$ cat src/rtl/gpio.sv
// gpio: parametrised general-purpose I/O peripheral on the data-memory bus.
// Eight-word register window at BASE_ADDR:
//   0x00 IN, 0x04 OUT, 0x08 DIR, 0x0C SET, 0x10 CLR, 0x14 TGL,
//   0x18 IRQ_EN, 0x1C IRQ_STAT (write 1 to clear).
// Optional feature macro: GPIO_IRQ_EN builds the rising-edge detector together
// with the IRQ_EN and IRQ_STAT registers. Without it, those offsets read 0,
// writes to them are ignored, and irq is tied low.
// Bus reads are registered: data_o is valid one cycle after addr.
module gpio #(
  parameter logic [31:0] BASE_ADDR   = 32'h0000_0100,
  parameter int unsigned WIDTH       = 32,
  parameter int unsigned SYNC_STAGES = 2
) (
  input  logic             clk,
  input  logic             rst_n,
  input  logic             en,
  input  logic [31:0]      addr,
  input  logic [31:0]      data_i,
  output logic [31:0]      data_o,
  input  logic [WIDTH-1:0] gpio_i,
  output logic [WIDTH-1:0] gpio_o,
  output logic [WIDTH-1:0] gpio_oe,
  output logic             irq
);

  // Word offsets within the window (addr[4:2]).
  localparam logic [2:0] OFF_IN   = 3'd0;
  localparam logic [2:0] OFF_OUT  = 3'd1;
  localparam logic [2:0] OFF_DIR  = 3'd2;
  localparam logic [2:0] OFF_SET  = 3'd3;
  localparam logic [2:0] OFF_CLR  = 3'd4;
  localparam logic [2:0] OFF_TGL  = 3'd5;
  localparam logic [2:0] OFF_IEN  = 3'd6;
  localparam logic [2:0] OFF_STAT = 3'd7;

  // Zero-extend a pin-wide value onto the 32-bit bus. The two-step form stays
  // legal when WIDTH is 32, where a zero-width replication would not be.
  function automatic logic [31:0] zext(input logic [WIDTH-1:0] v);
    logic [31:0] r;
    r = 32'h0000_0000;
    r[WIDTH-1:0] = v;
    return r;
  endfunction

  // Address decode: the window is 32-byte aligned, so bits [31:5] select it
  // and bits [4:2] select the word. Bits [1:0] are ignored.
  logic             hit_s;
  logic [2:0]       offset_s;
  logic             wr_s;
  logic [WIDTH-1:0] wdata_s;

  assign hit_s    = (addr[31:5] == BASE_ADDR[31:5]);
  assign offset_s = addr[4:2];
  assign wr_s     = en & hit_s;
  assign wdata_s  = data_i[WIDTH-1:0];

  // Byte-lane address bits and write bits above WIDTH are deliberately unused.
  logic unused_bus_bits_s;
  assign unused_bus_bits_s = ^{addr[1:0], data_i};

  // Architectural registers.
  logic [WIDTH-1:0] out_q, out_d;
  logic [WIDTH-1:0] dir_q, dir_d;
  logic [31:0]      rdata_q, rdata_d;

  // Input synchroniser: stage 0 samples the pins, the last stage is the
  // metastability-safe value seen by IN and by the edge detector.
  logic [SYNC_STAGES-1:0][WIDTH-1:0] sync_q, sync_d;
  logic [WIDTH-1:0]                  sync_out_s;

  assign sync_d     = {sync_q[SYNC_STAGES-2:0], gpio_i};
  assign sync_out_s = sync_q[SYNC_STAGES-1];

`ifdef GPIO_IRQ_EN
  logic [WIDTH-1:0] prev_q;
  logic [WIDTH-1:0] ien_q, ien_d;
  logic [WIDTH-1:0] stat_q, stat_d;
  logic [WIDTH-1:0] rise_s;
  logic [WIDTH-1:0] w1c_mask_s;

  assign rise_s = sync_out_s & ~prev_q;
`endif

  // Next-state logic for OUT/DIR, including atomic set/clear/toggle.
  always_comb begin
    out_d = out_q;
    dir_d = dir_q;
    if (wr_s) begin
      case (offset_s)
        OFF_OUT: out_d = wdata_s;
        OFF_DIR: dir_d = wdata_s;
        OFF_SET: out_d = out_q | wdata_s;
        OFF_CLR: out_d = out_q & ~wdata_s;
        OFF_TGL: out_d = out_q ^ wdata_s;
        default: begin
          out_d = out_q;
          dir_d = dir_q;
        end
      endcase
    end else begin
      out_d = out_q;
      dir_d = dir_q;
    end
  end

`ifdef GPIO_IRQ_EN
  // Next-state logic for IRQ_EN and IRQ_STAT; a new edge beats a W1C clear.
  always_comb begin
    ien_d      = ien_q;
    w1c_mask_s = '0;
    if (wr_s && (offset_s == OFF_IEN)) begin
      ien_d = wdata_s;
    end else begin
      ien_d = ien_q;
    end
    if (wr_s && (offset_s == OFF_STAT)) begin
      w1c_mask_s = wdata_s;
    end else begin
      w1c_mask_s = '0;
    end
    stat_d = (stat_q & ~w1c_mask_s) | rise_s;
  end
`endif

  // Read mux: selects the register addressed this cycle, registered below.
  always_comb begin
    rdata_d = 32'h0000_0000;
    if (hit_s) begin
      case (offset_s)
        OFF_IN:   rdata_d = zext(sync_out_s);
        OFF_OUT:  rdata_d = zext(out_q);
        OFF_DIR:  rdata_d = zext(dir_q);
`ifdef GPIO_IRQ_EN
        OFF_IEN:  rdata_d = zext(ien_q);
        OFF_STAT: rdata_d = zext(stat_q);
`endif
        default:  rdata_d = 32'h0000_0000;
      endcase
    end else begin
      rdata_d = 32'h0000_0000;
    end
  end

  // Core state: OUT, DIR, read data and synchroniser, with synchronous reset.
  always_ff @(posedge clk) begin
    if (!rst_n) begin
      out_q   <= '0;
      dir_q   <= '0;
      rdata_q <= 32'h0000_0000;
      sync_q  <= '0;
    end else begin
      out_q   <= out_d;
      dir_q   <= dir_d;
      rdata_q <= rdata_d;
      sync_q  <= sync_d;
    end
  end

`ifdef GPIO_IRQ_EN
  // Interrupt state: edge history, enable mask and sticky status.
  always_ff @(posedge clk) begin
    if (!rst_n) begin
      prev_q <= '0;
      ien_q  <= '0;
      stat_q <= '0;
    end else begin
      prev_q <= sync_out_s;
      ien_q  <= ien_d;
      stat_q <= stat_d;
    end
  end

  assign irq = |(stat_q & ien_q);
`else
  assign irq = 1'b0;
`endif

  assign data_o  = rdata_q;
  assign gpio_o  = out_q;
  assign gpio_oe = dir_q;

endmodule

$ cat config.mk
export PLATFORM = ihp-sg13g2
export DESIGN_NAME = gpio
export DESIGN_NICKNAME = d
export VERILOG_FILES = /design/src/rtl/gpio.sv
export SDC_FILE = /design/constraint.sdc
export NUM_CORES = 1
export LEC_CHECK = 0
export BUFFER_PORTS_ARGS = -buffer_cell sg13g2_buf_2
export CORE_ASPECT_RATIO = 0.75
export CORE_MARGIN = 20
export CORE_UTILIZATION = 25
export DETAILED_ROUTE_END_ITERATION = 12
export GPL_TIMING_DRIVEN = 0
export HOLD_SLACK_MARGIN = 0.1
export REMOVE_ABC_BUFFERS = 1
export SLEW_MARGIN = 10
export SYNTH_ARGS = -nofsm -noshare
export SYNTH_HDL_FRONTEND = slang
export SYNTH_SLANG_ARGS = --single-unit
$ cat constraint.sdc
create_clock -name clk -period 1.8 [get_ports clk]
set_input_delay 0.36 -clock clk [delete_from_list [all_inputs] [get_ports clk]]
set_output_delay 0.36 -clock clk [all_outputs]
set_load 0.01 [all_outputs]
# Yosys cells after proc, flatten, opt, wreduce, memory -nomap -nowiden
# Index checks and enable logic that the tools add are counted.
[totals] ff_bits=160 input_bits=99 out_inout_bits=97
[classes] n_eq_ne=6 n_mux=2 bitwise_logic=5 n_reduce_logical=5
[op_table] cell="$pmux 32 s4" count=1
[op_table] cell="$pmux 32 s3" count=1
[op_table] cell="$and 32x32->32" count=1
[op_table] cell="$not 32->32" count=1
[op_table] cell="$or 32x32->32" count=1
[op_table] cell="$xor 32x32->32" count=1
[op_table] cell="$eq 27x4->1 const B" count=1
[op_table] cell="$eq 3x2->1 const B" count=2
[op_table] cell="$eq 3x3->1 const B" count=2
[op_table] cell="$reduce_and 2->1" count=3
[op_table] cell="$reduce_bool 4->1" count=1
[op_table] cell="$eq 3x1->1 const B" count=1
[op_table] cell="$logic_not 3->1" count=1
[op_table] cell="$and 1x1->1" count=1

# Depth between registers and ports, before layout
# Gate-level depths: netlist of run 1.
[logic_depth] word_depth=3 ltp_mapped=9 mapped_depth_nobuf=5

# Worst setup path before layout of run 1
# OpenSTA, ideal clock, no wires.
[synth_path] path_kind="input port to flip-flop" startpoint="input addr[12]" endpoint="register out_q[10], in the netlist gpio_o[10]" setup_ns=0.118 arrival_ns=1.272 required_ns=1.682 slack_ns=0.410 stages=7 path_buffers=2 cell_sequence="nor4_2 > nand4_1 > nor4_2 > buf_8 > buf_16 > or2_1 > and3_1"
[synth_between] elab_chain_cells=3
[synth_lines] element="start: declaration" line_no="17" text="input logic [31:0] addr,"
[synth_lines] element="$eq 27x4->1" line_no="52" text="assign hit_s = (addr[31:5] == BASE_ADDR[31:5]);"
[synth_lines] element="$and 1x1->1" line_no="54" text="assign wr_s = en & hit_s;"
[synth_lines] element="$reduce_and 2->1 (no source line)"
[synth_lines] element="end signal: assignment" line_no="152" text="out_q <= out_d;"
[synth_lines] element="end: declaration" line_no="62" text="logic [WIDTH-1:0] out_q, out_d;"
# Every way passes these cells.
# A chain may end at the register's enable or synchronous reset.

# Final worst setup path of run 1
[layout_path] startpoint="input addr[2]" endpoint="register dir_q[3], in the netlist gpio_oe[3]"
[layout_between] elab_chain_cells=2
[layout_lines] element="$eq 3x2->1" line_no="89" text="case (offset_s)"
[layout_lines] element="$reduce_and 2->1 (no source line)"
[layout_lines] element="end signal: assignment" line_no="153" text="dir_q <= dir_d;"
[layout_lines] element="end: declaration" line_no="63" text="logic [WIDTH-1:0] dir_q, dir_d;"
# Every way passes these cells.

==> results.cfg, run 1 <==
[clock_network]
cts.sinks = 160
clock_latency_ns = 0.37
cts_buffers = 49
clk_pin_slew_ns = 0.03
cts_tree = done
clk_path_buf_depth = 3
cts-root-buf = buf_8
htree_levels = 5

[synthesis]
syn_area_per_cell_um2 = 19.01
synth.largest_area_cell = dfrbpq_1
syn_area_mm2 = 0.01329
yosys.area.top_type_share_pct = 59.00
yosysSeqAreaShare_pct = 59.00
synth_area_leaders = dfrbpq_1 (59%), o21ai_1 (6.6%), a22oi_1 (5.2%)
synthCells = 699
yosysWarnings = 1
synth.distinct_cells = 28
ys_ff_latch = 160

[global_routing]
grt_pass1_wl_um = 54800
antenna_found_initial = 0
gr-total-overflow = 0
track_usage_pct = 6.841
grtUsagemetal4_pct = 0.03499
grt_busiest_layer = Metal2
grt_pass1_vias = 6521
grt_use_metal2_pct = 16.64
use_metal3_pct = 11.23
grt_max_degree = 17

[placed_design]
dp_hpwl_um = 30010
port_buffers = 192
gp_congestion = 0.5457

[power_and_ir_drop]
intPower_w = 0.007664
swShare_pct = 16.01
p_leak_nw = 2251
pwr-share-comb_pct = 4.2
p_clk_share_pct = 42.3
ir_drop_uv = 5829
p_per_area_mw_per_mm2 = 511.9
seq_power_share_pct = 53.6
p_sw_w = 0.001462

[timing]
drv_fanout = 1
setup_viol = 0
fmax_mhz = 594.2
tns_ns = 0
finalHoldViolations = 0
report.final.slew_viol_count = 0
relSlewSlack_pct = 87.39
worst_clock_skew_ns = 0.004158
rsz0062_at_grt = no
tightestPinTransition_ns = 0.3161
period_share_pct = 93.50
finalCriticalPeriod_ns = 1.683

[routing]
wl_metal2_um = 20410
wl_per_cell_um = 33.80
drt-total-wl_um = 38230
vias_per_cell = 5.457
vias = 6172
drt_pass1_iterations = 4
wl_metal4_um = 742
drcViolationCount = 0
metal3_length_um = 17080
ant_nets = 0
drtIter0Drc = 337

[floorplan]
nWellTaps = 0
start_util_pct = 25.42
fp.coreArea_mm2 = 0.05227
die_y_um = 239.7
row_count = 52
dieArea_mm2 = 0.07338
die-width_um = 306.2
pin_count = 196

[setup_path]
worst_setup_path_start_kind = input port
ff2ff_path_depth = 4
crit_type = input port to flip-flop
arrival_ns = 1.92
r2r_setup_slack_ns = 1.07
worstPathRequired_ns = 2.04
crit_path_max_fanout = 8
rr_endpoint = gpio_o[11]
critPathCaptureType = flip-flop
crit_start = addr[2]
rr_startpoint = gpio_o[11]

[finish]
layout_commonest_cell = buf_2
fin_nets = 1232
ff_latch_area_mm2 = 0.007838
utilization_pct = 34.11
drive_gt1_share_pct = 24.31
diodes = 0
area_growth_pct = 34.19
multiInputGateArea_mm2 = 0.004685
layout_common_cells = buf_2 (202), dfrbpq_1 (160), tiehi (160)
fill_cells = 3406

[hold_path]
whs_endpoint = sync_d[58]
hp-class = input port to flip-flop
hp-start = gpio_i[26]
min_path_cells = 2

[flow_run]
max_cap_violations = 0

[status]
violations = fanout limit
status = finished, violations left
-- cell usage after synthesis --
cell type  number
a21oi_1         1
a22oi_1        64
and2_1         64
and3_1         32
buf_1          44
buf_16          3
buf_2           4
buf_4           4
buf_8           8
dfrbpq_1      160
inv_1           4
mux2_1         32
nand2_1        67
nand2b_1        1
nand3_1        32
nand3b_1        1
nand4_1         4
nor2_1         33
nor2b_1         2
nor3_1          1
nor4_1          4
nor4_2          3
o21ai_1        96
or2_1          28
or2_2           4
or4_1           1
tiehi           1
tielo           1
-- critical path: stages --
cell	delay, ns
buf_4	0.09
buf_8	0.10
buf_4	0.12
nor2b_2	0.09
buf_8	0.11
buf_8	0.10
nand4_1	0.13
nor4_2	0.15
buf_4	0.14
buf_1	0.18
buf_1	0.20
nand3_1	0.11
o21ai_1	0.05
-- routing by layer --
| layer | share of wire [%] | vias up |
|---|---|---|
| Metal5 | 0 | - |
| Metal4 | 1.9 | 0 |
| Metal3 | 45 | 132 |
| Metal2 | 53 | 2769 |
| Metal1 | - | 3271 |
-- timing repair --
item                                    in CTS  in global routing
gates resized for setup                     37                  8
hold buffers                                 0                  1
pin swaps                                    3                  1
setup buffers                                3                  0
endpoints found under the setup margin      94                 40
hold endpoints to repair                     0                  1
-- area by class of cell --
class	count	area share (%)
Tie cell	161	6.553
Inverter	4	0.1221
Multi-Input combinational cell	470	26.27
Timing Repair Buffer	287	14.65
Clock buffer	49	8.436
Sequential cell	160	43.96
-- power by group through the flow --
stage	logic (W)	clock network (W)	registers [W]
after floorplan	0.000152	0	0.00493
after global placement	0.000337	0	0.00493
after detailed placement	0.000369	0	0.00493
after CTS	0.000378	0.00393	0.00489
after global routing	0.000428	0.00410	0.00489
final	0.000381	0.00386	0.00489
-- metrics by stage --
step                power, W  hold WS [ns]  std cells  setup slack, ns  cell area, um^2
detailed placement  0.005299        0.2519       1080           -1.566            16120
floorplan           0.005077        0.2486        795           -1.279            13700
global route        0.009420        0.1025       1131          0.01960            17830
finish              0.009128        0.1428       1131           0.1171            17830
CTS                 0.009199        0.1042       1130         0.006683            17770
global placement    0.005264        0.2499        987           -4.423            15440
-- cells by family (layout without fill, tap and decap cells) --
family	after synthesis	after routing	synth area share, %
and+or+nand+nor	277	277	18.94
buffers and inverters	67	340	5.723
AOI/OAI and AO/OA	161	161	11.85
DFF	160	160	59.00
muxes	32	32	4.371
other	2	161	0.1093
-- state kept, by name, summed over array words and instances (netlist names) --
| register | cells |
|---|---|
| sync_d | 32 |
| gpio_o | 32 |
| data_o | 32 |
| sync_out_s | 32 |
| gpio_oe | 32 |
-- worst max path at each step --
| stage | endpoint | slack [ns] | cells past startpoint |
|---|---|---|---|
| after floorplan | gpio_oe[0] | -1.28 | 5 |
| after global placement | gpio_oe[27] | -4.42 | 6 |
| after detailed placement | gpio_oe[24] | -1.57 | 15 |
| after CTS | gpio_oe[24] | 0.007 | 14 |
| after global routing | gpio_o[20] | 0.02 | 12 |
| final | gpio_oe[3] | 0.12 | 13 |
Note: power is estimated with default switching activity, not from simulation.
==> run 2, diff against run 1 <==
--- a/config.mk
+++ b/config.mk
@@ -12,7 +12,9 @@
 export DETAILED_ROUTE_END_ITERATION = 12
 export GPL_TIMING_DRIVEN = 0
 export HOLD_SLACK_MARGIN = 0.1
+export MAX_ROUTING_LAYER = Metal4
 export REMOVE_ABC_BUFFERS = 1
+export SETUP_SLACK_MARGIN = 0.4
 export SLEW_MARGIN = 10
 export SYNTH_ARGS = -nofsm -noshare
 export SYNTH_HDL_FRONTEND = slang
==> results.cfg, run 2 (synthesis results as in run 1) <==
[timing]
relSlewSlack_pct = 86.91
fmax_mhz = 705.7
finalHoldViolations = 0
worst_clock_skew_ns = 0.004762
setup_viol = 0
setup_ws_ns = 0.3830
report.final.slew_viol_count = 0
finalCriticalPeriod_ns = 1.417
period_share_pct = 78.72
tightestPinTransition_ns = 0.3283
drv_fanout = 1
rsz0062_at_grt = yes
tns_ns = 0
hold_slack_ns = 0.1410

[routing]
metal3_length_um = 17280
wl_per_cell_um = 33.71
top_layer = Metal4
wl_metal4_um = 1121
drcViolationCount = 0
drt_pass1_iterations = 4
drtIter0Drc = 310
vias_per_cell = 5.382
wl_metal2_um = 20540
ant_nets = 0
drt-total-wl_um = 38940
vias = 6216

[clock_network]
clk_path_buf_depth = 3
cts-root-buf = buf_8
cts_tree = done
clk_pin_slew_ns = 0.03
clock_latency_ns = 0.37
cts_buffers = 49
htree_levels = 5
cts.sinks = 160

[global_routing]
grt_pass1_wl_um = 55790
grt_pass1_vias = 6626
grt_max_degree = 17
antenna_found_initial = 0
track_usage_pct = 9.619
gr-total-overflow = 0

[setup_path]
crit_type = input port to flip-flop
path_cells = buf_16, buf_16, buf_16, buf_16, nor2b_2, buf_8, buf_16, nand4_1, nor4_2, buf_8, buf_16, buf_16, buf_16, nand3_1, o21ai_1
crit_path_max_fanout = 8
worstPathRequired_ns = 2.03
critical-path-slowest-cell = nor4_2
critPathMostFrequentCell = buf_16
arrival_ns = 1.65
critPathCaptureType = flip-flop
max_stage_delay_ns = 0.18
worst_setup_path_start_kind = input port

[status]
violations = fanout limit
status = finished, violations left

[finish]
fill_cells = 3354
utilization_pct = 35.73
diodes = 0
area_growth_pct = 40.56
layout_commonest_cell = buf_2
layout_common_cells = buf_2 (212), dfrbpq_1 (160), tiehi (160)
postLayoutCellArea_mm2 = 0.01868
fin_nets = 1256
drive_gt1_share_pct = 26.93

[floorplan]
pin_count = 196
die-width_um = 306.2
dieArea_mm2 = 0.07338
row_count = 52
fp.coreArea_mm2 = 0.05227
nWellTaps = 0
die_y_um = 239.7
start_util_pct = 25.42

[power_and_ir_drop]
ir_drop_uv = 4463
p_per_area_mw_per_mm2 = 491.4
p_leak_nw = 2222

[placed_design]
gp_congestion = 0.6819
placed_cell_area_mm2 = 0.01612
port_buffers = 192
dp_hpwl_um = 30010
place_ws_ns = -1.566

[hold_path]
hp-class = input port to flip-flop

[flow_run]
max_cap_violations = 0
## run 2: what timing repair did
action | CTS | global route
endpoints found under the hold margin | 0 | 1
setup endpoints to repair | 96 | 65
setup buffers | 19 | 6
hold buffers | 0 | 1
resized for setup | 110 | 17
pin swaps | 15 | 7
## run 2: stage by stage
step           std cells  power [W]
3_5_place_dp        1080   0.005299
2_1_floorplan        795   0.005077
3_3_place_gp         987   0.005264
5_1_grt             1155   0.009463
4_1_cts             1148   0.009238
6_report            1155   0.009177
## run 2: per-layer routing
| layer | vias to the layer above | global-route usage [%] |
|---|---|---|
| Metal1 | 3319 | - |
| Metal2 | 2771 | 16.87 |
| Metal3 | 126 | 11.43 |
| Metal4 | 0 | 0.06997 |
| Metal5 | - | - |
## run 2: final timing paths
| path | startpoint | slack [ns] | cells after the start | end |
|---|---|---|---|---|
| min | gpio_i[0] | 0.14 | 2 | sync_d[32] |
| min reg2reg | sync_d[62] | 0.26 | 1 | sync_out_s[30] |
| max | addr[2] | 0.38 | 15 | gpio_oe[24] |
| max reg2reg | gpio_o[11] | 1.07 | 4 | gpio_o[11] |
## run 2: layout make-up
| class | instances | area [um^2] | share of cell area, % |
|---|---|---|---|
| multi-input cells | 470 | 4710 | 25.22 |
| flip-flops and latches | 160 | 7838 | 41.97 |
| clock buffers | 49 | 1504 | 8.054 |
| tie cells | 161 | 1168 | 6.257 |
| inverters | 4 | 21.77 | 0.1166 |
| repair buffers | 311 | 3433 | 18.38 |
## run 2: power by group
part,switching (W),internal [W]
clock,0.00123,0.00263
sequential,0.00000923,0.00488
combinational,0.000239,0.000181
total,0.00148,0.00770
## run 2: critical path: cells and delay by family
family                 cells  cell delay [ns]
and+or+nand+nor            4             0.45
AOI/OAI and AO/OA          1             0.07
buffers and inverters     10             0.78
==> run 3, diff against run 2 <==
--- a/config.mk
+++ b/config.mk
@@ -5,6 +5,7 @@
 export SDC_FILE = /design/constraint.sdc
 export NUM_CORES = 1
 export LEC_CHECK = 0
+export ABC_AREA = 1
 export BUFFER_PORTS_ARGS = -buffer_cell sg13g2_buf_2
 export CORE_ASPECT_RATIO = 0.75
 export CORE_MARGIN = 20
==> constraint.sdc (replaced) <==
create_clock -name clk -period 1.4 [get_ports clk]
set_input_delay 0.28 -clock clk [delete_from_list [all_inputs] [get_ports clk]]
set_output_delay 0.28 -clock clk [all_outputs]
set_load 0.01 [all_outputs]
==> results.cfg, run 3 <==
[routing]
drtIter0Drc = 486
drt_pass1_iterations = 5
wl_per_cell_um = 30.93
vias_per_cell = 5.084
drcViolationCount = 0
ant_nets = 0
drt-total-wl_um = 48400
vias = 7957

[finish]
drive_gt1_share_pct = 37.32
utilization_pct = 40.54
layout_commonest_cell = nand2_1
fin_nets = 1666
area_growth_pct = 57.62
diodes = 0
layout_common_cells = nand2_1 (239), buf_2 (212), tiehi (160)
fill_cells = 3593

[floorplan]
die-width_um = 324.7
fp.coreArea_mm2 = 0.05908
start_util_pct = 25.72
pin_count = 196
dieArea_mm2 = 0.08230
nWellTaps = 0
row_count = 55
die_y_um = 253.5

[synthesis]
yosys-top-cells-count = nand2_1 (301), dfrbpq_1 (160), nor2_1 (144), inv_1 (131), a21oi_1 (52)
synth.largest_area_cell = dfrbpq_1
yosysMostFrequentCell = nand2_1
synthCells = 1050
yosysWarnings = 1
yosysSeqAreaShare_pct = 51.59
ys_ff_latch = 160
yosys.area.top_type_share_pct = 51.59
synth_area_leaders = dfrbpq_1 (52%), nand2_1 (14%), nor2_1 (6.9%)
synth_flop_cell = dfrbpq_1
syn_area_mm2 = 0.01519
syn_area_per_cell_um2 = 14.47
synth.distinct_cells = 27

[setup_path]
worstPathRequired_ns = 1.58
arrival_ns = 1.59
rr_startpoint = gpio_o[30]
ff2ff_path_depth = 7
rr_endpoint = gpio_o[30]
critPathCaptureType = flip-flop
r2r_setup_slack_ns = 0.49
crit_path_max_fanout = 4
worst_setup_path_start_kind = input port
crit_type = input port to flip-flop

[placed_design]
port_buffers = 192
gp_congestion = 0.7241
dp_hpwl_um = 36120

[clock_network]
clock_latency_ns = 0.30
cts-root-buf = buf_16
htree_levels = 5
clk_pin_slew_ns = 0.02
cts_tree = done
clk_path_buf_depth = 3
cts.sinks = 160
cts_buffers = 49

[status]
status = finished, violations left
violations = fanout limit, setup timing

[timing]
setup_viol = 1
relSlewSlack_pct = 90.50
period_share_pct = 100.8
setup_ws_ns = -0.01050
tns_ns = -0.01050
hold_slack_ns = 0.1334
finalHoldViolations = 0
tightestPinTransition_ns = 0.2381
worst_clock_skew_ns = 0.01755
drv_fanout = 1
finalCriticalPeriod_ns = 1.411
rsz0062_at_grt = yes
fmax_mhz = 709.0
report.final.slew_viol_count = 0

[power_and_ir_drop]
p_leak_nw = 2414
totalPowerFinal_w = 0.01407
ir_drop_uv = 10590
p_per_area_mw_per_mm2 = 587.3

[hold_path]
whs_endpoint = sync_d[54]
hp-start = gpio_i[22]
min_path_cells = 3
hp-class = input port to flip-flop

[flow_run]
max_cap_violations = 0

[global_routing]
gr-total-overflow = 0
grt_pass1_wl_um = 67510
grt_pass1_vias = 7995
grt_max_degree = 17
antenna_found_initial = 0
track_usage_pct = 10.40
[run 3: cell count changes in the layout (fill, tap and decap cells not counted), moves of 46 or more]
cell | before | now
and2_1 | 64 | 1
nor2_2 | 0 | 90
inv_1 | 4 | 130
nand2_1 | 66 | 239
buf_16 | 28 | 94
o21ai_1 | 96 | 2
a22oi_1 | 64 | 18
nand2_2 | 1 | 75
[run 3: cell type report]
class / instances / area (um^2) / share of cell area [%]
repair buffers: 375 / 5654 / 23.61
clock buffers: 49 / 2223 / 9.281
tie cells: 161 / 1168 / 4.879
multi-input cells: 685 / 6305 / 26.33
flip-flops and latches: 160 / 7851 / 32.78
inverters: 135 / 747.5 / 3.121
[run 3: layer usage]
metal   track usage [%]  vias up  wire length [um]
Metal1                -     4231                 -
Metal2            17.68     3526             25130
Metal3            12.63      200             21740
Metal4           0.2794        0              1530
Metal5                -        -                 0
[run 3: kinds of logic after synthesis]
kind of cell | Yosys count | synth area share (%)
simple gates | 600 | 31.58
compound gates | 85 | 5.752
other cells | 2 | 0.09554
flops | 160 | 51.59
buf+inv | 203 | 10.99
[run 3: per-stage QoR]
step	cell area [um^2]	setup WS, ns	instances
5_1_grt	23950	-0.01893	1565
3_3_place_gp	17170	-2.991	1333
4_1_cts	22520	0.08867	1532
3_5_place_dp	17860	-2.098	1429
2_1_floorplan	15420	-0.5474	1141
6_report	23950	-0.01050	1565
[run 3: worst max-delay path: stages]
cell and delay [ns]:
buf_16 0.05, buf_16 0.06, buf_16 0.06, buf_16 0.06, nand3_1 0.09, buf_1 0.09, buf_1 0.06, buf_1 0.06
buf_1 0.06, buf_1 0.07, buf_1 0.07, buf_1 0.07, buf_1 0.07, buf_1 0.06, buf_2 0.07, buf_8 0.08
a21oi_2 0.06, nor2_2 0.05, nand2_2 0.03, nor2b_2 0.09
[run 3: worst max path at each step]
stage / from / to / slack, ns / cells after the start
2_1_floorplan: addr[2] / gpio_o[0] / -0.55 / 6
3_3_place_gp: addr[2] / gpio_o[26] / -2.99 / 7
3_5_place_dp: addr[2] / gpio_oe[16] / -2.10 / 15
4_1_cts: addr[2] / gpio_o[24] / 0.09 / 18
5_1_grt: addr[2] / gpio_o[20] / -0.02 / 20
6_report: addr[2] / gpio_o[25] / -0.01 / 20
[run 3: power breakdown]
part | switching (W) | internal [W] | total (W)
Sequential | 0.0000126 | 0.00628 | 0.00630
Clock | 0.00190 | 0.00506 | 0.00696
Combinational | 0.000432 | 0.000375 | 0.000808
[run 3: what timing repair did]
item,in CTS,in global routing
setup buffers,49,24
hold endpoints to repair,5,9
setup endpoints to repair,121,110
gates resized for setup,297,147
hold buffers,5,9
pin swaps,40,46
